`src/rtl/pinwheel_bus_pkg.sv`:
```
// Shared types and constants for the pinwheel data-bus fabric.
// Arbiter states, requester ids, address tags and the read-return pipe record.
package pinwheel_bus_pkg;

  typedef enum logic [1:0] {
    IDLE  = 2'd0,
    OWN_A = 2'd1,
    OWN_B = 2'd2
  } arb_state_t;

  typedef logic port_id_t;

  localparam port_id_t PORT_A = 1'b0;
  localparam port_id_t PORT_B = 1'b1;

  localparam logic [3:0] TAG_CODE  = 4'h0;
  localparam logic [3:0] TAG_DATA  = 4'h8;
  localparam logic [3:0] TAG_DEBUG = 4'hF;

  localparam int LOCK_CNT_W = 8;

  typedef struct packed {
    logic     valid;
    port_id_t owner;
    logic     err;
  } rsp_pipe_t;

  function automatic logic [3:0] addr_tag(input logic [31:0] addr);
    return addr[31:28];
  endfunction

  function automatic arb_state_t own_state(input port_id_t id);
    return (id == PORT_A) ? OWN_A : OWN_B;
  endfunction

endpackage

```
`src/rtl/data_bus_arbiter_if.sv`:
```
// Bundle of both requester ports plus the block_ram side of the data-bus arbiter.
// Handshake: a request transfers on the cycle where x_req_valid && x_req_ready; the requester
// holds valid and payload stable until ready, and ready never waits on anything but the grant.
interface data_bus_arbiter_if #(
  parameter int ADDR_BITS = 12
);

  logic                 a_req_valid, b_req_valid;
  logic [31:0]          a_req_addr,  b_req_addr;
  logic                 a_req_wren,  b_req_wren;
  logic [3:0]           a_req_wmask, b_req_wmask;
  logic [31:0]          a_req_wdata, b_req_wdata;
  logic                 a_req_lock,  b_req_lock;
  logic                 a_req_ready, b_req_ready;
  logic                 a_rsp_valid, b_rsp_valid;
  logic [31:0]          a_rsp_rdata, b_rsp_rdata;
  logic                 a_rsp_err,   b_rsp_err;

  logic [ADDR_BITS-1:0] ram_addr;
  logic                 ram_cs;
  logic [31:0]          ram_wdata;
  logic [3:0]           ram_wmask;
  logic                 ram_wren;
  logic [31:0]          ram_rdata;

  modport slave (
    input  a_req_valid, a_req_addr, a_req_wren, a_req_wmask, a_req_wdata, a_req_lock,
    input  b_req_valid, b_req_addr, b_req_wren, b_req_wmask, b_req_wdata, b_req_lock,
    output a_req_ready, a_rsp_valid, a_rsp_rdata, a_rsp_err,
    output b_req_ready, b_rsp_valid, b_rsp_rdata, b_rsp_err,
    output ram_addr, ram_cs, ram_wdata, ram_wmask, ram_wren,
    input  ram_rdata
  );

  modport master (
    output a_req_valid, a_req_addr, a_req_wren, a_req_wmask, a_req_wdata, a_req_lock,
    output b_req_valid, b_req_addr, b_req_wren, b_req_wmask, b_req_wdata, b_req_lock,
    input  a_req_ready, a_rsp_valid, a_rsp_rdata, a_rsp_err,
    input  b_req_ready, b_rsp_valid, b_rsp_rdata, b_rsp_err,
    input  ram_addr, ram_cs, ram_wdata, ram_wmask, ram_wren,
    output ram_rdata
  );

endinterface

```
`src/rtl/data_bus_arbiter_rr_grant2.sv`:
```
// Two-way round-robin pick: when both ports want the bus, the one not granted last wins.
module rr_grant2
  import pinwheel_bus_pkg::*;
(
  input  logic [1:0] valid,
  input  port_id_t   last_grant,
  output port_id_t   grant
);

  always_comb begin
    grant = last_grant;
    if (valid == 2'b11) begin
      grant = (last_grant == PORT_A) ? PORT_B : PORT_A;
    end else if (valid[0]) begin
      grant = PORT_A;
    end else if (valid[1]) begin
      grant = PORT_B;
    end
  end

endmodule

```
`src/rtl/data_bus_arbiter.sv`:
```
// Shares the single-port data block_ram between the core (port A) and the debug/DMA loader (port B).
// Round-robin with locked bursts, a bounded lock counter and a one-cycle read-return pipe.
module data_bus_arbiter
  import pinwheel_bus_pkg::*;
#(
  parameter int         ADDR_BITS = 12,
  parameter int         LOCK_MAX  = 16,
  parameter logic [3:0] RAM_TAG   = TAG_DATA
) (
  input  logic                  clock,
  input  logic                  reset_n_in,
  data_bus_arbiter_if.slave     bus,
  output arb_state_t            dbg_state,
  output logic [LOCK_CNT_W-1:0] dbg_lock_cnt
);

  localparam logic [LOCK_CNT_W-1:0] CNT_MAX = LOCK_CNT_W'(LOCK_MAX);
  localparam logic [LOCK_CNT_W-1:0] CNT_ONE = LOCK_CNT_W'(1);

  arb_state_t            state_q, state_d;
  port_id_t              last_q, last_d;
  logic [LOCK_CNT_W-1:0] cnt_q, cnt_d, cnt_inc;
  rsp_pipe_t             rsp_q, rsp_d;

  port_id_t    rr_id, gnt_id;
  logic        gnt_valid, accept, other_valid, tag_hit;
  logic [31:0] sel_addr, sel_wdata;
  logic [3:0]  sel_wmask;
  logic        sel_wren, sel_lock;

  rr_grant2 u_rr (
    .valid      ({bus.b_req_valid, bus.a_req_valid}),
    .last_grant (last_q),
    .grant      (rr_id)
  );

  // Grant owner: round-robin in IDLE, otherwise pinned to the burst owner.
  always_comb begin
    gnt_id    = rr_id;
    gnt_valid = 1'b0;
    unique case (state_q)
      IDLE: begin
        gnt_id    = rr_id;
        gnt_valid = bus.a_req_valid | bus.b_req_valid;
      end
      OWN_A: begin
        gnt_id    = PORT_A;
        gnt_valid = bus.a_req_valid;
      end
      OWN_B: begin
        gnt_id    = PORT_B;
        gnt_valid = bus.b_req_valid;
      end
      default: begin
        gnt_id    = rr_id;
        gnt_valid = 1'b0;
      end
    endcase
  end

  // Reset is synchronous, so the accept path is gated to keep outputs quiet while it is held.
  assign accept      = gnt_valid && reset_n_in;
  assign other_valid = (gnt_id == PORT_A) ? bus.b_req_valid : bus.a_req_valid;

  always_comb begin
    sel_addr  = bus.a_req_addr;
    sel_wdata = bus.a_req_wdata;
    sel_wmask = bus.a_req_wmask;
    sel_wren  = bus.a_req_wren;
    sel_lock  = bus.a_req_lock;
    if (gnt_id == PORT_B) begin
      sel_addr  = bus.b_req_addr;
      sel_wdata = bus.b_req_wdata;
      sel_wmask = bus.b_req_wmask;
      sel_wren  = bus.b_req_wren;
      sel_lock  = bus.b_req_lock;
    end
  end

  assign tag_hit = (addr_tag(sel_addr) == RAM_TAG);

  always_comb begin
    state_d = state_q;
    last_d  = last_q;
    cnt_d   = cnt_q;
    rsp_d   = '0;
    cnt_inc = (cnt_q >= CNT_MAX) ? CNT_MAX : cnt_q + CNT_ONE;

    if (accept) begin
      rsp_d.valid = !sel_wren;
      rsp_d.owner = gnt_id;
      rsp_d.err   = !tag_hit;
    end

    unique case (state_q)
      IDLE: begin
        cnt_d = '0;
        if (accept) begin
          last_d = gnt_id;
          if (sel_lock && !(CNT_ONE == CNT_MAX && other_valid)) begin
            state_d = own_state(gnt_id);
            cnt_d   = CNT_ONE;
          end
        end
      end
      OWN_A, OWN_B: begin
        if (!accept) begin
          state_d = IDLE;
          last_d  = gnt_id;
        end else begin
          cnt_d = cnt_inc;
          // Forced handover only matters when the other side is actually waiting.
          if (!sel_lock || (cnt_inc == CNT_MAX && other_valid)) begin
            state_d = IDLE;
            last_d  = gnt_id;
          end
        end
      end
      default: begin
        state_d = IDLE;
      end
    endcase
  end

  always_ff @(posedge clock) begin
    if (!reset_n_in) begin
      state_q <= IDLE;
      last_q  <= PORT_B;
      cnt_q   <= '0;
      rsp_q   <= '0;
    end else begin
      state_q <= state_d;
      last_q  <= last_d;
      cnt_q   <= cnt_d;
      rsp_q   <= rsp_d;
    end
  end

  assign bus.a_req_ready = accept && (gnt_id == PORT_A);
  assign bus.b_req_ready = accept && (gnt_id == PORT_B);

  assign bus.ram_cs    = accept && tag_hit;
  assign bus.ram_wren  = bus.ram_cs && sel_wren;
  assign bus.ram_addr  = sel_addr[ADDR_BITS+1:2];
  assign bus.ram_wdata = sel_wdata;
  assign bus.ram_wmask = sel_wmask;

  logic rsp_live, rsp_to_a, rsp_to_b;
  assign rsp_live = rsp_q.valid && reset_n_in;
  assign rsp_to_a = rsp_live && (rsp_q.owner == PORT_A);
  assign rsp_to_b = rsp_live && (rsp_q.owner == PORT_B);

  assign bus.a_rsp_valid = rsp_to_a;
  assign bus.b_rsp_valid = rsp_to_b;
  assign bus.a_rsp_err   = rsp_to_a && rsp_q.err;
  assign bus.b_rsp_err   = rsp_to_b && rsp_q.err;
  assign bus.a_rsp_rdata = (rsp_to_a && !rsp_q.err) ? bus.ram_rdata : 32'h0;
  assign bus.b_rsp_rdata = (rsp_to_b && !rsp_q.err) ? bus.ram_rdata : 32'h0;

  assign dbg_state    = state_q;
  assign dbg_lock_cnt = cnt_q;

  logic unused_addr_bits;
  assign unused_addr_bits = ^{sel_addr[1:0], sel_addr[27:ADDR_BITS+2]};

endmodule

```
`src/flat_wrapper.sv`:
```
// flat-port wrapper written by rule: the top's interface ports become plain ports
module data_bus_arbiter_flat import pinwheel_bus_pkg::*;
#(
  parameter int         ADDR_BITS = 12,
  parameter int         LOCK_MAX  = 16,
  parameter logic [3:0] RAM_TAG   = TAG_DATA
)
  (clock, reset_n_in, dbg_state, dbg_lock_cnt, bus_a_req_valid, bus_a_req_addr, bus_a_req_wren, bus_a_req_wmask, bus_a_req_wdata, bus_a_req_lock, bus_b_req_valid, bus_b_req_addr, bus_b_req_wren, bus_b_req_wmask, bus_b_req_wdata, bus_b_req_lock, bus_a_req_ready, bus_a_rsp_valid, bus_a_rsp_rdata, bus_a_rsp_err, bus_b_req_ready, bus_b_rsp_valid, bus_b_rsp_rdata, bus_b_rsp_err, bus_ram_addr, bus_ram_cs, bus_ram_wdata, bus_ram_wmask, bus_ram_wren, bus_ram_rdata);
  data_bus_arbiter_if #(.ADDR_BITS(ADDR_BITS)) bus_i ();
  input  logic clock;
  input  logic reset_n_in;
  output arb_state_t dbg_state;
  output logic [LOCK_CNT_W-1:0] dbg_lock_cnt;
  input wire logic [$bits(bus_i.a_req_valid)-1:0] bus_a_req_valid;
  input wire logic [$bits(bus_i.a_req_addr)-1:0] bus_a_req_addr;
  input wire logic [$bits(bus_i.a_req_wren)-1:0] bus_a_req_wren;
  input wire logic [$bits(bus_i.a_req_wmask)-1:0] bus_a_req_wmask;
  input wire logic [$bits(bus_i.a_req_wdata)-1:0] bus_a_req_wdata;
  input wire logic [$bits(bus_i.a_req_lock)-1:0] bus_a_req_lock;
  input wire logic [$bits(bus_i.b_req_valid)-1:0] bus_b_req_valid;
  input wire logic [$bits(bus_i.b_req_addr)-1:0] bus_b_req_addr;
  input wire logic [$bits(bus_i.b_req_wren)-1:0] bus_b_req_wren;
  input wire logic [$bits(bus_i.b_req_wmask)-1:0] bus_b_req_wmask;
  input wire logic [$bits(bus_i.b_req_wdata)-1:0] bus_b_req_wdata;
  input wire logic [$bits(bus_i.b_req_lock)-1:0] bus_b_req_lock;
  output wire logic [$bits(bus_i.a_req_ready)-1:0] bus_a_req_ready;
  output wire logic [$bits(bus_i.a_rsp_valid)-1:0] bus_a_rsp_valid;
  output wire logic [$bits(bus_i.a_rsp_rdata)-1:0] bus_a_rsp_rdata;
  output wire logic [$bits(bus_i.a_rsp_err)-1:0] bus_a_rsp_err;
  output wire logic [$bits(bus_i.b_req_ready)-1:0] bus_b_req_ready;
  output wire logic [$bits(bus_i.b_rsp_valid)-1:0] bus_b_rsp_valid;
  output wire logic [$bits(bus_i.b_rsp_rdata)-1:0] bus_b_rsp_rdata;
  output wire logic [$bits(bus_i.b_rsp_err)-1:0] bus_b_rsp_err;
  output wire logic [$bits(bus_i.ram_addr)-1:0] bus_ram_addr;
  output wire logic [$bits(bus_i.ram_cs)-1:0] bus_ram_cs;
  output wire logic [$bits(bus_i.ram_wdata)-1:0] bus_ram_wdata;
  output wire logic [$bits(bus_i.ram_wmask)-1:0] bus_ram_wmask;
  output wire logic [$bits(bus_i.ram_wren)-1:0] bus_ram_wren;
  input wire logic [$bits(bus_i.ram_rdata)-1:0] bus_ram_rdata;
  assign bus_i.a_req_valid = bus_a_req_valid;
  assign bus_i.a_req_addr = bus_a_req_addr;
  assign bus_i.a_req_wren = bus_a_req_wren;
  assign bus_i.a_req_wmask = bus_a_req_wmask;
  assign bus_i.a_req_wdata = bus_a_req_wdata;
  assign bus_i.a_req_lock = bus_a_req_lock;
  assign bus_i.b_req_valid = bus_b_req_valid;
  assign bus_i.b_req_addr = bus_b_req_addr;
  assign bus_i.b_req_wren = bus_b_req_wren;
  assign bus_i.b_req_wmask = bus_b_req_wmask;
  assign bus_i.b_req_wdata = bus_b_req_wdata;
  assign bus_i.b_req_lock = bus_b_req_lock;
  assign bus_a_req_ready = bus_i.a_req_ready;
  assign bus_a_rsp_valid = bus_i.a_rsp_valid;
  assign bus_a_rsp_rdata = bus_i.a_rsp_rdata;
  assign bus_a_rsp_err = bus_i.a_rsp_err;
  assign bus_b_req_ready = bus_i.b_req_ready;
  assign bus_b_rsp_valid = bus_i.b_rsp_valid;
  assign bus_b_rsp_rdata = bus_i.b_rsp_rdata;
  assign bus_b_rsp_err = bus_i.b_rsp_err;
  assign bus_ram_addr = bus_i.ram_addr;
  assign bus_ram_cs = bus_i.ram_cs;
  assign bus_ram_wdata = bus_i.ram_wdata;
  assign bus_ram_wmask = bus_i.ram_wmask;
  assign bus_ram_wren = bus_i.ram_wren;
  assign bus_i.ram_rdata = bus_ram_rdata;
  data_bus_arbiter #(.ADDR_BITS(ADDR_BITS), .LOCK_MAX(LOCK_MAX), .RAM_TAG(RAM_TAG)) u_core (.clock(clock), .reset_n_in(reset_n_in), .bus(bus_i), .dbg_state(dbg_state), .dbg_lock_cnt(dbg_lock_cnt));
endmodule
```
`config.mk`:
```
export PLATFORM = ihp-sg13g2
export DESIGN_NAME = data_bus_arbiter_flat
export DESIGN_NICKNAME = d
export VERILOG_FILES = /design/src/rtl/pinwheel_bus_pkg.sv /design/src/rtl/data_bus_arbiter_if.sv /design/src/rtl/data_bus_arbiter_rr_grant2.sv /design/src/rtl/data_bus_arbiter.sv /design/src/flat_wrapper.sv
export SDC_FILE = /design/constraint.sdc
export NUM_CORES = 1
export LEC_CHECK = 0
export ABC_AREA = 1
export BUFFER_PORTS_ARGS = -buffer_cell sg13g2_buf_4
export CAP_MARGIN = 20
export CORE_MARGIN = 25
export CORE_UTILIZATION = 31
export CTS_CLUSTER_SIZE = 5
export DETAILED_ROUTE_END_ITERATION = 16
export PLACE_DENSITY = 0.85
export SKIP_CTS_REPAIR_TIMING = 1
export SLEW_MARGIN = 20
export SYNTH_ARGS = -nofsm -noshare
export SYNTH_HDL_FRONTEND = slang
export SYNTH_HIERARCHICAL = 1
export SYNTH_SLANG_ARGS = --single-unit
export TNS_END_PERCENT = 10
```
`constraint.sdc`:
```
create_clock -name clock -period 1.4 [get_ports clock]
set_clock_uncertainty 0.05 [all_clocks]
set_input_delay 0 -clock clock [delete_from_list [all_inputs] [get_ports clock]]
set_output_delay 0 -clock clock [all_outputs]
set_load 0.01 [all_outputs]
```
`ihp-sg13g2_excerpts/config.mk`:
```
# From ihp-sg13g2/config.mk (excerpt)
# The design's config.mk overrides what is set with ?=.
export DONT_USE_CELLS += \
sg13g2_lgcp_1 \
sg13g2_sighold \
sg13g2_slgcp_1 \
sg13g2_dfrbp_2
export CORE_MARGIN ?= 17.5
export PLACE_DENSITY ?= 0.65
export MIN_ROUTING_LAYER    ?= Metal2
export MAX_ROUTING_LAYER    ?= Metal5
```
`ihp-sg13g2_excerpts/tech.lef`:
```
# From ihp-sg13g2/lef/sg13g2_tech.lef (excerpt)
LAYER Metal2
  TYPE ROUTING ;
  DIRECTION VERTICAL ;
  PITCH 0.48 ;
  WIDTH 0.20 ;
END Metal2
LAYER Metal3
  TYPE ROUTING ;
  DIRECTION HORIZONTAL ;
  PITCH 0.42 ;
  WIDTH 0.20 ;
END Metal3
LAYER Metal4
  TYPE ROUTING ;
  DIRECTION VERTICAL ;
  PITCH 0.48 ;
  WIDTH 0.20 ;
END Metal4
LAYER Metal5
  TYPE ROUTING ;
  DIRECTION HORIZONTAL ;
  PITCH 0.42 ;
  WIDTH 0.20 ;
END Metal5
# From ihp-sg13g2/lef/sg13g2_stdcell.lef (excerpt)
SITE CoreSite
  CLASS CORE ;
  SIZE 0.48 BY 3.78 ;
END CoreSite
```
`ihp-sg13g2_excerpts/setRC.tcl`:
```
# From ihp-sg13g2/setRC.tcl (excerpt)
# kohm/um and pF/um, for estimates until the routed wires are extracted.
set_layer_rc -layer Metal2 -resistance 2.53519E-03 -capacitance 1.69121E-04
set_layer_rc -layer Metal3 -resistance 1.54329E-03 -capacitance 1.82832E-04
set_layer_rc -layer Metal4 -resistance 6.31424E-04 -capacitance 1.66454E-04
set_layer_rc -layer Metal5 -resistance 6.84051E-04 -capacitance 8.57431E-05
set_wire_rc -signal -resistance 2.07259E-03 -capacitance 1.73072E-04
set_wire_rc -clock -resistance 2.48603E-03 -capacitance 1.44812E-04
```
`ihp-sg13g2_excerpts/cells.lib`:
```
/* Parts of the Liberty data used for synthesis and timing (excerpt, values as in the source). It
   holds, for a selection of cell families, the type with the most total area after synthesis of the
   first run. It also covers part of the worst setup path after synthesis of the first run. Some of
   that path's arcs have their delay table, with only the index points near the path's slews and
   loads. The other tables are samples, cut to their first index points. Everything else is left
   out. */
/* ihp-sg13g2/lib/sg13g2_stdcell_typ_1p20V_25C.lib */
library (sg13g2_stdcell_typ_1p20V_25C) {
  delay_model : table_lookup;
  capacitive_load_unit (1,pf);
  leakage_power_unit : "1pW";
  time_unit : "1ns";
  voltage_unit : "1V";
  input_threshold_pct_fall : 50;
  input_threshold_pct_rise : 50;
  nom_temperature : 25;
  nom_voltage : 1.2;
  output_threshold_pct_fall : 50;
  output_threshold_pct_rise : 50;
  slew_lower_threshold_pct_fall : 20;
  slew_lower_threshold_pct_rise : 20;
  slew_upper_threshold_pct_fall : 80;
  slew_upper_threshold_pct_rise : 80;
  operating_conditions (sg13g2_stdcell_typ_1p20V_25C) {
    process : 1;
    temperature : 25;
    voltage : 1.2;
  }
  power_lut_template (POWER_7x7ds1) {
    variable_1 : input_transition_time;
    variable_2 : total_output_net_capacitance;
  }
  lu_table_template (TIMING_DELAY_7x7ds1) {
    variable_1 : input_net_transition;
    variable_2 : total_output_net_capacitance;
  }
  power_lut_template (passive_POWER_7x1ds1) {
    variable_1 : input_transition_time;
  }
  cell (sg13g2_buf_8) {
    area : 23.5872;
    pin (X) {
      direction : "output";
      function : "A";
      max_capacitance : 2.4;
      timing () {
        related_pin : "A";
        timing_sense : positive_unate;
        timing_type : combinational;
        cell_rise (TIMING_DELAY_7x7ds1) {
          index_1 ("0.0186, 0.0966, 0.174");
          index_2 ("0.001, 0.1872, 0.312");
          values ( \
            "0.0558704, 0.128711, 0.172578", \
            "0.0936785, 0.167695, 0.211413", \
            "0.118276, 0.194256, 0.23788" \
          );
        }
      }
    }
    pin (A) {
      direction : "input";
      capacitance : 0.00856578;
    }
  }
  cell (sg13g2_dfrbpq_1) {
    area : 48.9888;
    cell_leakage_power : 510.516;
    pin (Q) {
      direction : "output";
      function : "IQ";
      max_capacitance : 0.3;
      timing () {
        related_pin : "CLK";
        timing_sense : non_unate;
        timing_type : rising_edge;
        cell_rise (TIMING_DELAY_7x7ds1) {
          index_1 ("0.0186, 0.0966, 0.174");
          index_2 ("0.001, 0.0234");
          values ( \
            "0.156312, 0.221556", \
            "0.193883, 0.259702", \
            "0.219552, 0.28525" \
          );
        }
      }
    }
    pin (CLK) {
      direction : "input";
      capacitance : 0.00276968;
      internal_power () {
        rise_power (passive_POWER_7x1ds1) {
          index_1 ("0.0186, 0.0966, 0.174");
          values ( \
            "0.0110468, 0.0106605, 0.0106869" \
          );
        }
      }
    }
    pin (D) {
      direction : "input";
      capacitance : 0.00141962;
    }
    pin (RESET_B) {
      direction : "input";
      capacitance : 0.00508666;
    }
    ff (IQ,IQN) {
      clear : "RESET_B'";
      clocked_on : "CLK";
      next_state : "D";
    }
  }
  cell (sg13g2_inv_1) {
    area : 5.4432;
    cell_leakage_power : 63.0032;
    pin (Y) {
      direction : "output";
      function : "!(A)";
      max_capacitance : 0.3;
      timing () {
        related_pin : "A";
        timing_sense : negative_unate;
        timing_type : combinational;
        cell_rise (TIMING_DELAY_7x7ds1) {
          index_1 ("0.0186, 0.0966");
          index_2 ("0.001, 0.0234, 0.039");
          values ( \
            "0.0205647, 0.0848969, 0.128137", \
            "0.0398334, 0.127379, 0.172342" \
          );
        }
      }
    }
    pin (A) {
      direction : "input";
      capacitance : 0.00286745;
    }
  }
  cell (sg13g2_mux2_1) {
    area : 18.144;
    cell_leakage_power : 246.339;
    pin (X) {
      direction : "output";
      function : "(!S*A0)+(S*A1)";
      max_capacitance : 0.3;
      internal_power () {
        related_pin : "S";
        rise_power (POWER_7x7ds1) {
          index_1 ("0.0186, 0.0966");
          index_2 ("0.001, 0.0234, 0.039");
          values ( \
            "0.00907677, 0.00945737, 0.00948487", \
            "0.00898543, 0.00934673, 0.00940513" \
          );
        }
      }
    }
    pin (A0) {
      direction : "input";
      capacitance : 0.00278055;
    }
    pin (A1) {
      direction : "input";
      capacitance : 0.00288461;
    }
    pin (S) {
      direction : "input";
      capacitance : 0.00505031;
    }
  }
  cell (sg13g2_nand3_1) {
    area : 9.072;
    pin (Y) {
      direction : "output";
      function : "!(A*B*C)";
      max_capacitance : 0.3;
      timing () {
        related_pin : "A";
        timing_sense : negative_unate;
        timing_type : combinational;
        cell_rise (TIMING_DELAY_7x7ds1) {
          index_1 ("0.0966, 0.174, 0.3294");
          index_2 ("0.001, 0.0234");
          values ( \
            "0.0492942, 0.132368", \
            "0.0610425, 0.166523", \
            "0.0764684, 0.219743" \
          );
        }
      }
    }
    pin (A) {
      direction : "input";
      capacitance : 0.00287977;
    }
    pin (B) {
      direction : "input";
      capacitance : 0.00300949;
    }
    pin (C) {
      direction : "input";
      capacitance : 0.00297917;
    }
  }
  cell (sg13g2_nor2_1) {
    area : 7.2576;
    cell_leakage_power : 82.9235;
    pin (Y) {
      direction : "output";
      function : "!(A+B)";
      max_capacitance : 0.3;
    }
    pin (A) {
      direction : "input";
      capacitance : 0.00304068;
    }
    pin (B) {
      direction : "input";
      capacitance : 0.00291906;
    }
  }
}
```
# The excerpt's cells in the synthesized netlist of the first run

Instances and area:

| cell type                     | count | total area (µm²) |
|---|---|---|
| mux2_1                        | 48    | 870.9 |
| dfrbpq_1                      | 11    | 538.9 |
| nor2_1                        | 70    | 508.0 |
| inv_1                         | 47    | 255.8 |
| nand3_1                       | 8     | 72.6 |
| buf_8                         | 1     | 23.6 |
| types not in the excerpt (20) | 76    | 675.0 |
| all cells                     | 261   | 2944.8 |

# Cell delays on the worst setup path before layout of the first run

No wires, ideal clock.

Path kind: register to register
Launch clock arrival: 0.0000 ns

Arcs:

| cell type | pins     | transitions  | input transition (ns) | output load (pF) | cell delay (ns) |
|---|---|---|---|---|---|
| dfrbpq_1  | CLK -> Q | rise -> rise | 0.0000                | 0.0148           | 0.1875 |
| inv_2     | A -> Y   | rise -> fall | 0.0702                | 0.0055           | 0.0357 |
| nand2_2   | A -> Y   | fall -> rise | 0.0236                | 0.0057           | 0.0286 |
| nand2_2   | A -> Y   | rise -> fall | 0.0225                | 0.0057           | 0.0392 |
| inv_1     | A -> Y   | fall -> rise | 0.0304                | 0.0093           | 0.0486 |
| nand2_1   | B -> Y   | rise -> fall | 0.0475                | 0.0083           | 0.0762 |
| nand2_2   | A -> Y   | fall -> rise | 0.0626                | 0.0087           | 0.0443 |
| buf_8     | A -> X   | rise -> rise | 0.0361                | 0.0293           | 0.0755 |
| nand3_1   | B -> Y   | rise -> fall | 0.0288                | 0.0055           | 0.0840 |
| nand2_2   | B -> Y   | fall -> rise | 0.0825                | 0.0116           | 0.0633 |
| nand3_1   | A -> Y   | rise -> fall | 0.0484                | 0.0120           | 0.1227 |
| nand3_1   | A -> Y   | fall -> rise | 0.1241                | 0.0031           | 0.0621 |
| nand3_1   | B -> Y   | rise -> fall | 0.0478                | 0.0014           | 0.0657 |

Arrival time: 0.9334 ns
Data required time: 1.2248 ns
Path slack: 0.2914 ns

==> summary.txt, run 1 <==
Run status
  • Status: finished clean

STA
  • Headroom to the max-slew limit: 0.9020
  • Max-fanout violation count: 0
  • Final period util: 0.9597
  • Maximum clock frequency: 0.7443 GHz
  • Final period demand of the worst path: 1344 ps
  • Setup violation total in the final timing report: 0
  • Unrepaired setup endpoints after global routing: yes
  • Slew @ Worst Pin: 245.8 ps
  • Fin. max-slew vios: 0
  • Hold violation count in the final report: 0

Floorplan
  • Starting utilization of the core area: 0.3214
  • Tap cell count: 0
  • Die outline height: 147.5 um
  • I/O pin total: 306
  • Horizontal die dimension: 147.5 um
  • Floorplan die area: 0.02175 mm^2
  • Number of rows in the core area: 25
  • Standard cell core area: 0.009163 mm^2

Power and ir drop
  • Pwr dens: 278.8 mW/mm^2
  • Combinational share of power: 0.683
  • Clock Power Share: 0.074
  • Static leakage: 213.5 nW
  • Highest ir drop seen on vdd: 0.003347 V
  • Net switching component of the power: 0.5996 mW
  • Fraction of power consumed by sequential logic: 0.244
  • Cell-internal power: 1.374 mW
  • Switching power share of the total: 0.3038

Global route
  • Number of global-route vias before repair: 2,651
  • Total overflow reported by the global router: 0
  • First-pass GRT wire length: 23,340 um
  • Antenna violations before repair: 0
  • Maximum number of pins on one net before global-route repair: 9
  • Global-route total usage across every layer: 0.1039

Cells and area
  • Fraction of final layout cells with drive strength greater than 1: 0.5315
  • Layout area overhead: 140.5%
  • Design Area, Final: 0.007082 mm^2
  • Count of antenna diodes in the layout: 0
  • Nets: 732
  • Post-layout util: 0.7729

Route
  • Final wirelength: 17,310 um
  • Post-route antenna net violation count: 0
  • Number of design-rule violations left by the first detailed-router iteration: 118
  • DRC viols: 0
  • Average detailed-routed wire length per instance: 31.19 um
  • Vias post-DR: 2,491
  • Number of vias per cell: 4.488
  • Router iterations before antenna repair: 4

Synthesis
  • Leading area contributor after synthesis: sg13g2_mux2_1
  • Unique cell type count in the Yosys netlist: 26
  • Yosys warns: 5
  • Mux share of post-synthesis cell area: 0.2957
  • Post-synthesis xor/xnor area fraction: 0
  • Portion of the post-synthesis area used by sequential elements: 0.1830
  • Synth Instances: 261
  • Top area cells in the synthesized netlist: sg13g2_mux2_1 (30%), sg13g2_dfrbpq_1 (18%), sg13g2_nor2_1 (17%)
  • Share of the synthesized area in the top cell type: 0.2957
  • Post-synthesis share of cell area spent on and, or, nand and nor gates: 0.3185
  • Synthesized-area fraction occupied by ao, oa, aoi and oai cells: 0.04991
  • Post-synthesis sequential element count: 11
  • Dominant combinational cell family by area after synthesis: simple AND/OR/NAND/NOR gates
  • Mapped Area: 0.002945 mm^2
  • Post-Synthesis Mean Instance Area: 11.28 um^2

Worst setup path
  • Largest fanout on the critical path: 8
  • Critical-path top delay cell: sg13g2_dfrbpq_1
  • CP endpoint kind: output port
  • Critical path cell sequence: inv_2, nand2_2, nand2_2, inv_1, nand2_1, nand2_2, buf_4, buf_4, mux2_1, buf_4
  • Worst endpoint required time: 1350 ps
  • Type of the worst setup path: reg -> out
  • Category of the worst setup path launch point: flop
  • Reg2Reg Launch Point: u_core/last_q$_SDFFE_PN1P_
  • Critical Path AT: 1290 ps
  • CP Launch Point: u_core/last_q$_SDFFE_PN1P_
  • Largest stage delay on the critical path: 220 ps

Placed design
  • Half-perimeter wire length after detailed placement: 16,250 um
  • Cell area reported after detailed placement: 0.006953 mm^2
  • Number of buffers inserted by port buffering: 270
  • RD Place Congestion: 0.6816

Clocking
  • Number of buffers on the longest clock path: 2
  • Root Buffer Master: sg13g2_buf_4
  • Clock transition at the register clock pins on the worst setup and hold paths after CTS: 40 ps
  • Number of buffers added by the clock tree synthesis step: 3
  • Clock tree from TritonCTS: done
  • Number of H-tree branching levels: 1
  • Clock Latency Late Sink: 170 ps
  • Clock Sink Count: 11

Run
  • Max Cap Viol: 0

Worst hold path
  • Hold path startpoint: bus_b_req_wren
  • Class of the tightest hold or removal check: in -> reg
cell usage after synthesis:
library cell and number:
sg13g2_o21ai_1 3, sg13g2_nor2_1 70, sg13g2_and2_1 3, sg13g2_a21oi_2 1, sg13g2_nor2b_1 2, sg13g2_inv_1 47, sg13g2_a221oi_1 1, sg13g2_nor4_1 2
sg13g2_tielo 1, sg13g2_dfrbpq_1 11, sg13g2_nor3_1 5, sg13g2_nor2_2 1, sg13g2_buf_8 1, sg13g2_and3_1 1, sg13g2_nand3_1 8, sg13g2_tiehi 1
sg13g2_nand2_2 6, sg13g2_buf_1 6, sg13g2_inv_4 1, sg13g2_nand2_1 16, sg13g2_inv_2 4, sg13g2_nand4_1 2, sg13g2_nand2b_1 2, sg13g2_mux2_1 48
sg13g2_a21oi_1 10, sg13g2_buf_2 8
critical path: cells and delay by family, from the launching register on:
kind	cells	cell delay (ps)
buffers and inverters	5	480
multiplexers	1	180
flip-flops	1	220
AND/OR/NAND/NOR	4	250
final timing paths:
kind / end / slack [ps] / cells after the start
setup / recovery: bus_ram_wdata[25] / 60 / 10
hold reg to reg: u_core/dbg_lock_cnt[3]$_SDFFE_PN0P_ / 270 / 2
hold / removal: u_core/rsp_q[2]$_SDFF_PN0_ / 40 / 3
setup reg to reg: u_core/last_q$_SDFFE_PN1P_ / 150 / 12
cell families after synthesis:
group,count (synthesis)
simple gates,118
flops,11
compound gates,15
mux,48
other cells,2
buf+inv,67
flip-flops by register name, indices dropped and copies added, names as in the netlist:
name	count
u_core/dbg_lock_cnt	5
u_core/last_q	1
u_core/rsp_q	3
u_core/dbg_state	2
area by class of cell:
type                    count  area, um^2
clock buffers               3       43.55
multi-input cells         181        1960
clock inverters             1       5.443
repair buffers            293        4137
inverters                  52       295.7
tie cells                  14       101.6
fillers                   418        2081
flip-flops and latches     11       538.9
through the flow:
step                power, mW  hold slack [ps]  worst slack (ps)  TNS [ps]  std cells
floorplan               1.086            29.51             291.4         0        273
global placement        1.773            110.2             197.6         0        546
detailed placement      1.796            116.6             166.2         0        546
CTS                     1.947           -59.23            -13.35    -52.97        550
global route            2.086            45.53            -34.40    -600.8        555
finish                  1.974            39.45             56.47         0        555
power groups by stage:
stage	logic [mW]	clock network (mW)	registers, mW
final	1.35	0.145	0.481
after global routing	1.44	0.166	0.483
after CTS	1.31	0.152	0.481
after detailed placement	1.31	0	0.486
after global placement	1.29	0	0.485
after floorplan	0.601	0	0.486
cells in the final DEF (no fill, tap or decap), types with 3 or more instances in the layout:
cell             netlist  layout
sg13g2_nor2_1         70      70
sg13g2_o21ai_1         3       3
sg13g2_a21oi_1        10      10
sg13g2_nand2_2         6       7
sg13g2_inv_2           4       4
sg13g2_dfrbpq_1       11      11
sg13g2_buf_2           8       3
sg13g2_inv_1          47      48
sg13g2_and2_1          3       3
sg13g2_buf_1           6      14
sg13g2_tiehi           1      11
sg13g2_mux2_1         48      48
sg13g2_tielo           1       3
sg13g2_buf_4           0     278
sg13g2_nor3_1          5       5
sg13g2_nand3_1         8       8
sg13g2_nand2_1        16      15
per-layer routing:
metal	GRT usage	up-vias	wire length [um]
Metal1	-	1390	-
Metal2	0.2274	1075	8056
Metal3	0.1911	26	9113
Metal4	0	0	139
Metal5	0	-	0
(Power assumes the default switching activity.)
==> inputs of run 2 (changes only) <==
--- a/config.mk
+++ b/config.mk
@@ -9,10 +9,10 @@
 export BUFFER_PORTS_ARGS = -buffer_cell sg13g2_buf_4
 export CAP_MARGIN = 20
 export CORE_MARGIN = 25
-export CORE_UTILIZATION = 31
+export CORE_UTILIZATION = 25
 export CTS_CLUSTER_SIZE = 5
 export DETAILED_ROUTE_END_ITERATION = 16
-export PLACE_DENSITY = 0.85
+export PLACE_DENSITY = 0.71
 export SKIP_CTS_REPAIR_TIMING = 1
 export SLEW_MARGIN = 20
 export SYNTH_ARGS = -nofsm -noshare
==> summary.txt, run 2 (synthesis gave the netlist of run 1 again) <==
Worst setup path
  • Largest stage delay on the critical path: 200 ps (-20 ps)
  • Category of the worst setup path launch point: flop
  • Critical path buffers and inverters: 6 (+1)
  • Worst endpoint required time: 1350 ps (about the same)
  • Delay-heaviest family, CP: buffers and inverters
  • Most Frequent Cell on Critical Path: sg13g2_nand2_2
  • Critical path cell sequence: inv_2, nand2_2, nand2_2, inv_1, nand2_2, nand2_2, buf_8, buf_8, buf_4, mux2_1, buf_4
  • Critical-path top delay cell: sg13g2_dfrbpq_2
  • Critical path depth in cells: 11 (+1)
  • Largest fanout on the critical path: 8 (unchanged)
  • CP Launch Point: u_core/last_q$_SDFFE_PN1P_
  • Type of the worst setup path: reg -> out
  • CP endpoint kind: output port
  • Reg2Reg Launch Point: u_core/dbg_state[1]$_SDFFE_PN0P_
  • Depth of the worst register-to-register path: 7 (-5)
  • Critical R2R Capture: u_core/dbg_state[0]$_SDFFE_PN0P_
  • Critical Path AT: 1240 ps (-50 ps)
  • Setup slack of the worst register-to-register path: 210 ps (+60 ps)

Worst hold path
  • Class of the tightest hold or removal check: in -> reg
  • Hold path startpoint: bus_b_req_wren
  • Hold path endpoint: u_core/rsp_q[2]$_SDFF_PN0_
  • Cell depth of the worst min-delay path: 3 (unchanged)

Route
  • Router iterations before antenna repair: 5 (+1)
  • Average detailed-routed wire length per instance: 31.13 um (-0.17%)
  • DRC viols: 0 (unchanged)
  • Post-route antenna net violation count: 0 (unchanged)
  • Number of design-rule violations left by the first detailed-router iteration: 123 (+4.2%)
  • Number of vias per cell: 4.487 (about the same)
  • Vias post-DR: 2,486 (-0.20%)
  • Final wirelength: 17,250 um (-0.35%)

Power and ir drop
  • Static leakage: 342.8 nW (+61%)
  • Pwr dens: 279.9 mW/mm^2 (+0.40%)
  • Highest ir drop seen on vdd: 0.004409 V (+32%)
  • Combinational share of power: 0.681 (-0.002)
  • Clock Power Share: 0.076 (+0.002)
  • Fraction of power consumed by sequential logic: 0.243 (about the same)
  • Cell-internal power: 1.379 mW (+0.36%)
  • Switching power share of the total: 0.3042 (+0.0004163)
  • Net switching component of the power: 0.6030 mW (+0.56%)

Clocking
  • Clock Sink Count: 11 (unchanged)
  • Number of buffers on the longest clock path: 2 (unchanged)
  • Clock transition at the register clock pins on the worst setup and hold paths after CTS: 40 ps (about the same)
  • Clock Latency Late Sink: 170 ps (about the same)
  • Clock tree from TritonCTS: done
  • Root Buffer Master: sg13g2_buf_4
  • Number of H-tree branching levels: 1 (unchanged)
  • Number of buffers added by the clock tree synthesis step: 3 (unchanged)

Cells and area
  • Post-Layout Cell Count: 554 (-0.18%)
  • Fraction of final layout cells with drive strength greater than 1: 0.5289 (-0.002651)
  • Layout area overhead: 140.5% (about the same)
  • Count of antenna diodes in the layout: 0 (unchanged)
  • Layout fillers: 656 (+57%)
  • Most common library cell in the layout ignoring fill and taps: sg13g2_buf_4
  • Design Area, Final: 0.007083 mm^2 (about the same)
  • Flip-flop count of the largest register, all copies and words added: 5 (unchanged)
  • Nets: 731 (-0.14%)
  • Top library cells by usage in the layout, fill and taps aside: sg13g2_buf_4 (275), sg13g2_nor2_1 (70), sg13g2_inv_1 (48), sg13g2_mux2_1 (48), sg13g2_buf_1 (16)

Global route
  • Maximum number of pins on one net before global-route repair: 9 (unchanged)
  • Global-route total usage across every layer: 0.08971 (-0.01416)
  • First-pass GRT wire length: 24,000 um (+2.8%)
  • Total overflow reported by the global router: 0 (unchanged)
  • Antenna violations before repair: 0 (unchanged)
  • Number of global-route vias before repair: 2,653 (+0.075%)

Floorplan
  • Horizontal die dimension: 158.5 um (+7.5%)
  • Standard cell core area: 0.01143 mm^2 (+25%)
  • Tap cell count: 0 (unchanged)
  • Starting utilization of the core area: 0.2576 (-0.06377)
  • Die outline height: 158.5 um (+7.5%)
  • Floorplan die area: 0.02513 mm^2 (+16%)
  • Number of rows in the core area: 28 (+12%)
  • I/O pin total: 306 (unchanged)

Placed design
  • RD Place Congestion: 0.6407 (-6.0%)
  • Placed cells: 549 (+0.55%)
  • Number of buffers inserted by port buffering: 270 (unchanged)
  • Cell area reported after detailed placement: 0.006991 mm^2 (+0.55%)
  • Minimum setup slack after placement: 203.8 ps (+37.55 ps)
  • Half-perimeter wire length after detailed placement: 16,300 um (+0.34%)

STA
  • Fin. max-slew vios: 0 (unchanged)
  • Max-fanout violation count: 0 (unchanged)
  • Setup violation total in the final timing report: 0 (unchanged)
  • Final period util: 0.9234 (-0.03626)
  • Headroom to the max-slew limit: 0.9010 (-0.0009090)
  • Maximum clock frequency: 0.7735 GHz (+3.9%)
  • Setup WS post-layout: 107.2 ps (+50.77 ps)
  • Hold violation count in the final report: 0 (unchanged)
  • Hold WS: 25.46 ps (-13.99 ps)
  • Final period demand of the worst path: 1293 ps (-50.77 ps)
  • Slew @ Worst Pin: 248.1 ps (+2.280 ps)

Run status
  • Status: finished clean

Run
  • Max Cap Viol: 0 (unchanged)
[run 2: cell types whose count changed in the layout (fill, tap and decap cells not counted), sizes merged]
cell  change
buf       -1
[run 2: power groups by stage]
stage | registers [mW] | clock network (mW) | logic (mW)
after global placement | 0.485 | 0 | 1.32
after global routing | 0.485 | 0.169 | 1.45
after CTS | 0.481 | 0.154 | 1.34
after floorplan | 0.486 | 0 | 0.601
final | 0.482 | 0.150 | 1.35
after detailed placement | 0.486 | 0 | 1.34
[run 2: how the worst max path moves through the flow]
stage	to
finish	bus_ram_wdata[25]
global route	bus_ram_wren
CTS	bus_ram_wdata[25]
detailed placement	bus_ram_wdata[25]
global placement	bus_ram_wdata[25]
floorplan	u_core/last_q$_SDFFE_PN1P_
[run 2: layer usage]
metal / global-route usage / vias up / routed length (um)
Metal1: - / 1390 / -
Metal2: 0.1910 / 1071 / 7946
Metal3: 0.1692 / 25 / 9233
Metal4: 0 / 0 / 68
Metal5: 0 / - / 0
[run 2: worst reg2reg max path: cells and delay by family, from the launching register on]
kind | cells | stage delay, ps
AND/OR/NAND/NOR | 4 | 430
AO/OA/AOI/OAI | 2 | 270
flip-flops | 1 | 230
buffers and inverters | 1 | 70
[run 2: cell type report]
type / count / area (um^2) / share of cell area
clock buffers: 3 / 43.55 / 0.006148
clock inverters: 1 / 5.443 / 0.0007684
inverters: 52 / 295.7 / 0.04175
multi-input cells: 181 / 1960 / 0.2766
flip-flops and latches: 11 / 540.7 / 0.07633
tie cells: 14 / 101.6 / 0.01434
repair buffers: 292 / 4137 / 0.5840
[run 2: per-stage QoR]
stage	util	TNS (ps)	power [mW]
4_1_cts	0.6159	0	1.975
2_1_floorplan	-	0	1.086
3_3_place_gp	0.6116	0	1.803
5_1_grt	0.6197	-5.646	2.100
6_report	0.6197	0	1.982
3_5_place_dp	0.6116	0	1.821
==> inputs of run 3 (changes only) <==
--- a/config.mk
+++ b/config.mk
@@ -6,13 +6,13 @@
 export NUM_CORES = 1
 export LEC_CHECK = 0
 export ABC_AREA = 1
-export BUFFER_PORTS_ARGS = -buffer_cell sg13g2_buf_4
 export CAP_MARGIN = 20
 export CORE_MARGIN = 25
 export CORE_UTILIZATION = 25
 export CTS_CLUSTER_SIZE = 5
 export DETAILED_ROUTE_END_ITERATION = 16
-export PLACE_DENSITY = 0.71
+export DONT_BUFFER_PORTS = 1
+export PLACE_DENSITY = 0.41
 export SKIP_CTS_REPAIR_TIMING = 1
 export SLEW_MARGIN = 20
 export SYNTH_ARGS = -nofsm -noshare
==> summary.txt, run 3 (synthesis gave the netlist of run 1 again) <==
Worst setup path
  • Critical path buffers and inverters: 6 (unchanged)
  • Largest fanout on the critical path: 8 (unchanged)
  • Depth of the worst register-to-register path: 11 (+4)
  • Category of the worst setup path launch point: flop
  • Critical path cell sequence: inv_2, nand2_2, nand2_2, inv_1, nand2_2, nand2_2, buf_8, buf_8, buf_8, buf_8, mux2_1
  • Delay-heaviest family, CP: buffers and inverters
  • Reg2Reg Launch Point: u_core/last_q$_SDFFE_PN1P_
  • Largest stage delay on the critical path: 210 ps (about the same)
  • Worst endpoint required time: 1350 ps (about the same)
  • CP endpoint kind: output port
  • Critical Path AT: 1270 ps (+30 ps)
  • Setup slack of the worst register-to-register path: 130 ps (-80 ps)
  • Critical-path top delay cell: sg13g2_dfrbpq_2
  • Type of the worst setup path: reg -> out
  • Critical R2R Capture: u_core/dbg_state[1]$_SDFFE_PN0P_

Power and ir drop
  • Sum of internal, switching and leakage power: 1.489 mW (-25%)
  • Pwr dens: 444.6 mW/mm^2 (+59%)
  • Highest ir drop seen on vdd: 0.002154 V (-51%)
  • Static leakage: 517.8 nW (+51%)

Route
  • Vias post-DR: 1,691 (-32%)
  • Number of design-rule violations left by the first detailed-router iteration: 108 (-12%)
  • Post-route antenna net violation count: 0 (unchanged)
  • DRC viols: 0 (unchanged)
  • Average detailed-routed wire length per instance: 45.69 um (+47%)
  • Router iterations before antenna repair: 4 (-1)
  • Final wirelength: 13,210 um (-23%)
  • Number of vias per cell: 5.851 (+30%)

Floorplan
  • Number of rows in the core area: 28 (unchanged)
  • I/O pin total: 306 (unchanged)
  • Floorplan die area: 0.02513 mm^2 (unchanged)
  • Horizontal die dimension: 158.5 um (unchanged)
  • Die outline height: 158.5 um (unchanged)
  • Tap cell count: 0 (unchanged)
  • Standard cell core area: 0.01143 mm^2 (unchanged)
  • Starting utilization of the core area: 0.2576 (unchanged)

Run status
  • Status: finished clean

STA
  • Final period util: 0.9439 (+0.02046)
  • Setup violation total in the final timing report: 0 (unchanged)
  • Max-fanout violation count: 0 (unchanged)
  • Maximum clock frequency: 0.7568 GHz (-2.2%)
  • Hold violation count in the final report: 0 (unchanged)
  • Unrepaired setup endpoints after global routing: no
  • Final period demand of the worst path: 1321 ps (+28.64 ps)
  • Fin. max-slew vios: 0 (unchanged)
  • Hold WS: 27.82 ps (+2.367 ps)
  • Headroom to the max-slew limit: 0.8931 (-0.007942)
  • Slew @ Worst Pin: 268.0 ps (+19.91 ps)

Clocking
  • Number of buffers added by the clock tree synthesis step: 3 (unchanged)
  • Clock tree from TritonCTS: done
  • Root Buffer Master: sg13g2_buf_4
  • Number of H-tree branching levels: 1 (unchanged)
  • Clock transition at the register clock pins on the worst setup and hold paths after CTS: 40 ps (about the same)
  • Clock Latency Late Sink: 170 ps (about the same)
  • Number of buffers on the longest clock path: 2 (unchanged)
  • Clock Sink Count: 11 (unchanged)

Worst hold path
  • Class of the tightest hold or removal check: in -> reg
  • Hold path startpoint: bus_a_req_wren
  • Hold path endpoint: u_core/rsp_q[2]$_SDFF_PN0_
  • Cell depth of the worst min-delay path: 3 (unchanged)

Placed design
  • Half-perimeter wire length after detailed placement: 12,120 um (-26%)
  • RD Place Congestion: 0.7265 (+13%)
  • Number of buffers inserted by port buffering: 0 (-100%)

Global route
  • Total overflow reported by the global router: 0 (unchanged)
  • Global-route total usage across every layer: 0.06586 (-0.02385)
  • Maximum number of pins on one net before global-route repair: 9 (unchanged)
  • Number of global-route vias before repair: 1,729 (-35%)
  • Antenna violations before repair: 0 (unchanged)
  • First-pass GRT wire length: 17,290 um (-28%)

Cells and area
  • Layout area overhead: 13.74%
  • Flip-flop count of the largest register, all copies and words added: 5 (unchanged)
  • Fraction of final layout cells with drive strength greater than 1: 0.1107 (-0.4182)
  • Count of antenna diodes in the layout: 0 (unchanged)
  • Nets: 466 (-36%)
  • Most common library cell in the layout ignoring fill and taps: sg13g2_nor2_1
  • Layout fillers: 796 (+21%)
  • Top library cells by usage in the layout, fill and taps aside: sg13g2_nor2_1 (69), sg13g2_inv_1 (48), sg13g2_mux2_1 (47)

Run
  • Max Cap Viol: 0 (unchanged)
## run 3: cell count changes in the layout (fill, tap and decap cells not counted), sizes merged
cell / before / now
dlygate4sd3: 1 / 6
buf: 294 / 24
## run 3: worst reg2reg max path, stage by stage, from the launching register on
cell	delay (ps)
sg13g2_dfrbpq_2	210
sg13g2_inv_2	30
sg13g2_nand2_2	30
sg13g2_nand2_2	40
sg13g2_inv_1	70
sg13g2_nand2_2	70
sg13g2_nand2_2	90
sg13g2_buf_1	90
sg13g2_nand3_1	90
sg13g2_nand2_2	60
sg13g2_nand3_1	160
sg13g2_o21ai_1	140
## run 3: metal layers
metal,wire length (um),vias up,part of all wire,GRT usage
Metal1,-,858,-,-
Metal4,231,0,0.017,0.0008777
Metal5,0,-,0,0
Metal2,5790,794,0.44,0.1404
Metal3,7183,39,0.54,0.1234
## run 3: how the worst max path moves through the flow
stage | startpoint | cells past startpoint | to
after floorplan | u_core/last_q$_SDFFE_PN1P_ | 12 | u_core/last_q$_SDFFE_PN1P_
after global placement | u_core/last_q$_SDFFE_PN1P_ | 10 | bus_ram_addr[5]
after detailed placement | u_core/last_q$_SDFFE_PN1P_ | 10 | bus_ram_addr[5]
after CTS | u_core/last_q$_SDFFE_PN1P_ | 10 | bus_ram_addr[5]
after global routing | u_core/last_q$_SDFFE_PN1P_ | 11 | bus_ram_wmask[1]
final | u_core/last_q$_SDFFE_PN1P_ | 11 | bus_ram_wdata[4]
## run 3: report_power, final
group          internal (mW)  switching, mW
clock                 0.0810         0.0717
combinational          0.430          0.420
sequential             0.466         0.0206
## run 3: cell type report
class	count	area, um^2	area share
multi-input combinational	181	1972	0.5888
tie	14	101.6	0.03034
clock inverter	1	5.443	0.001625
timing repair buffer	27	388.3	0.1159
sequential	11	542.5	0.1620
clock buffer	3	43.55	0.01300
inverter	52	295.7	0.08830
## run 3: stage by stage
stage | area [um^2] | TNS, ps | util | std cells | worst slack, ps
2_1_floorplan | 3032 | 0 | - | 273 | 291.4
3_3_place_gp | 3155 | 0 | 0.2760 | 278 | 135.6
3_5_place_dp | 3155 | 0 | 0.2760 | 278 | 143.9
4_1_cts | 3204 | -480.1 | 0.2803 | 282 | -67.00
5_1_grt | 3349 | 0 | 0.2930 | 289 | 8.004
6_report | 3349 | 0 | 0.2930 | 289 | 78.60
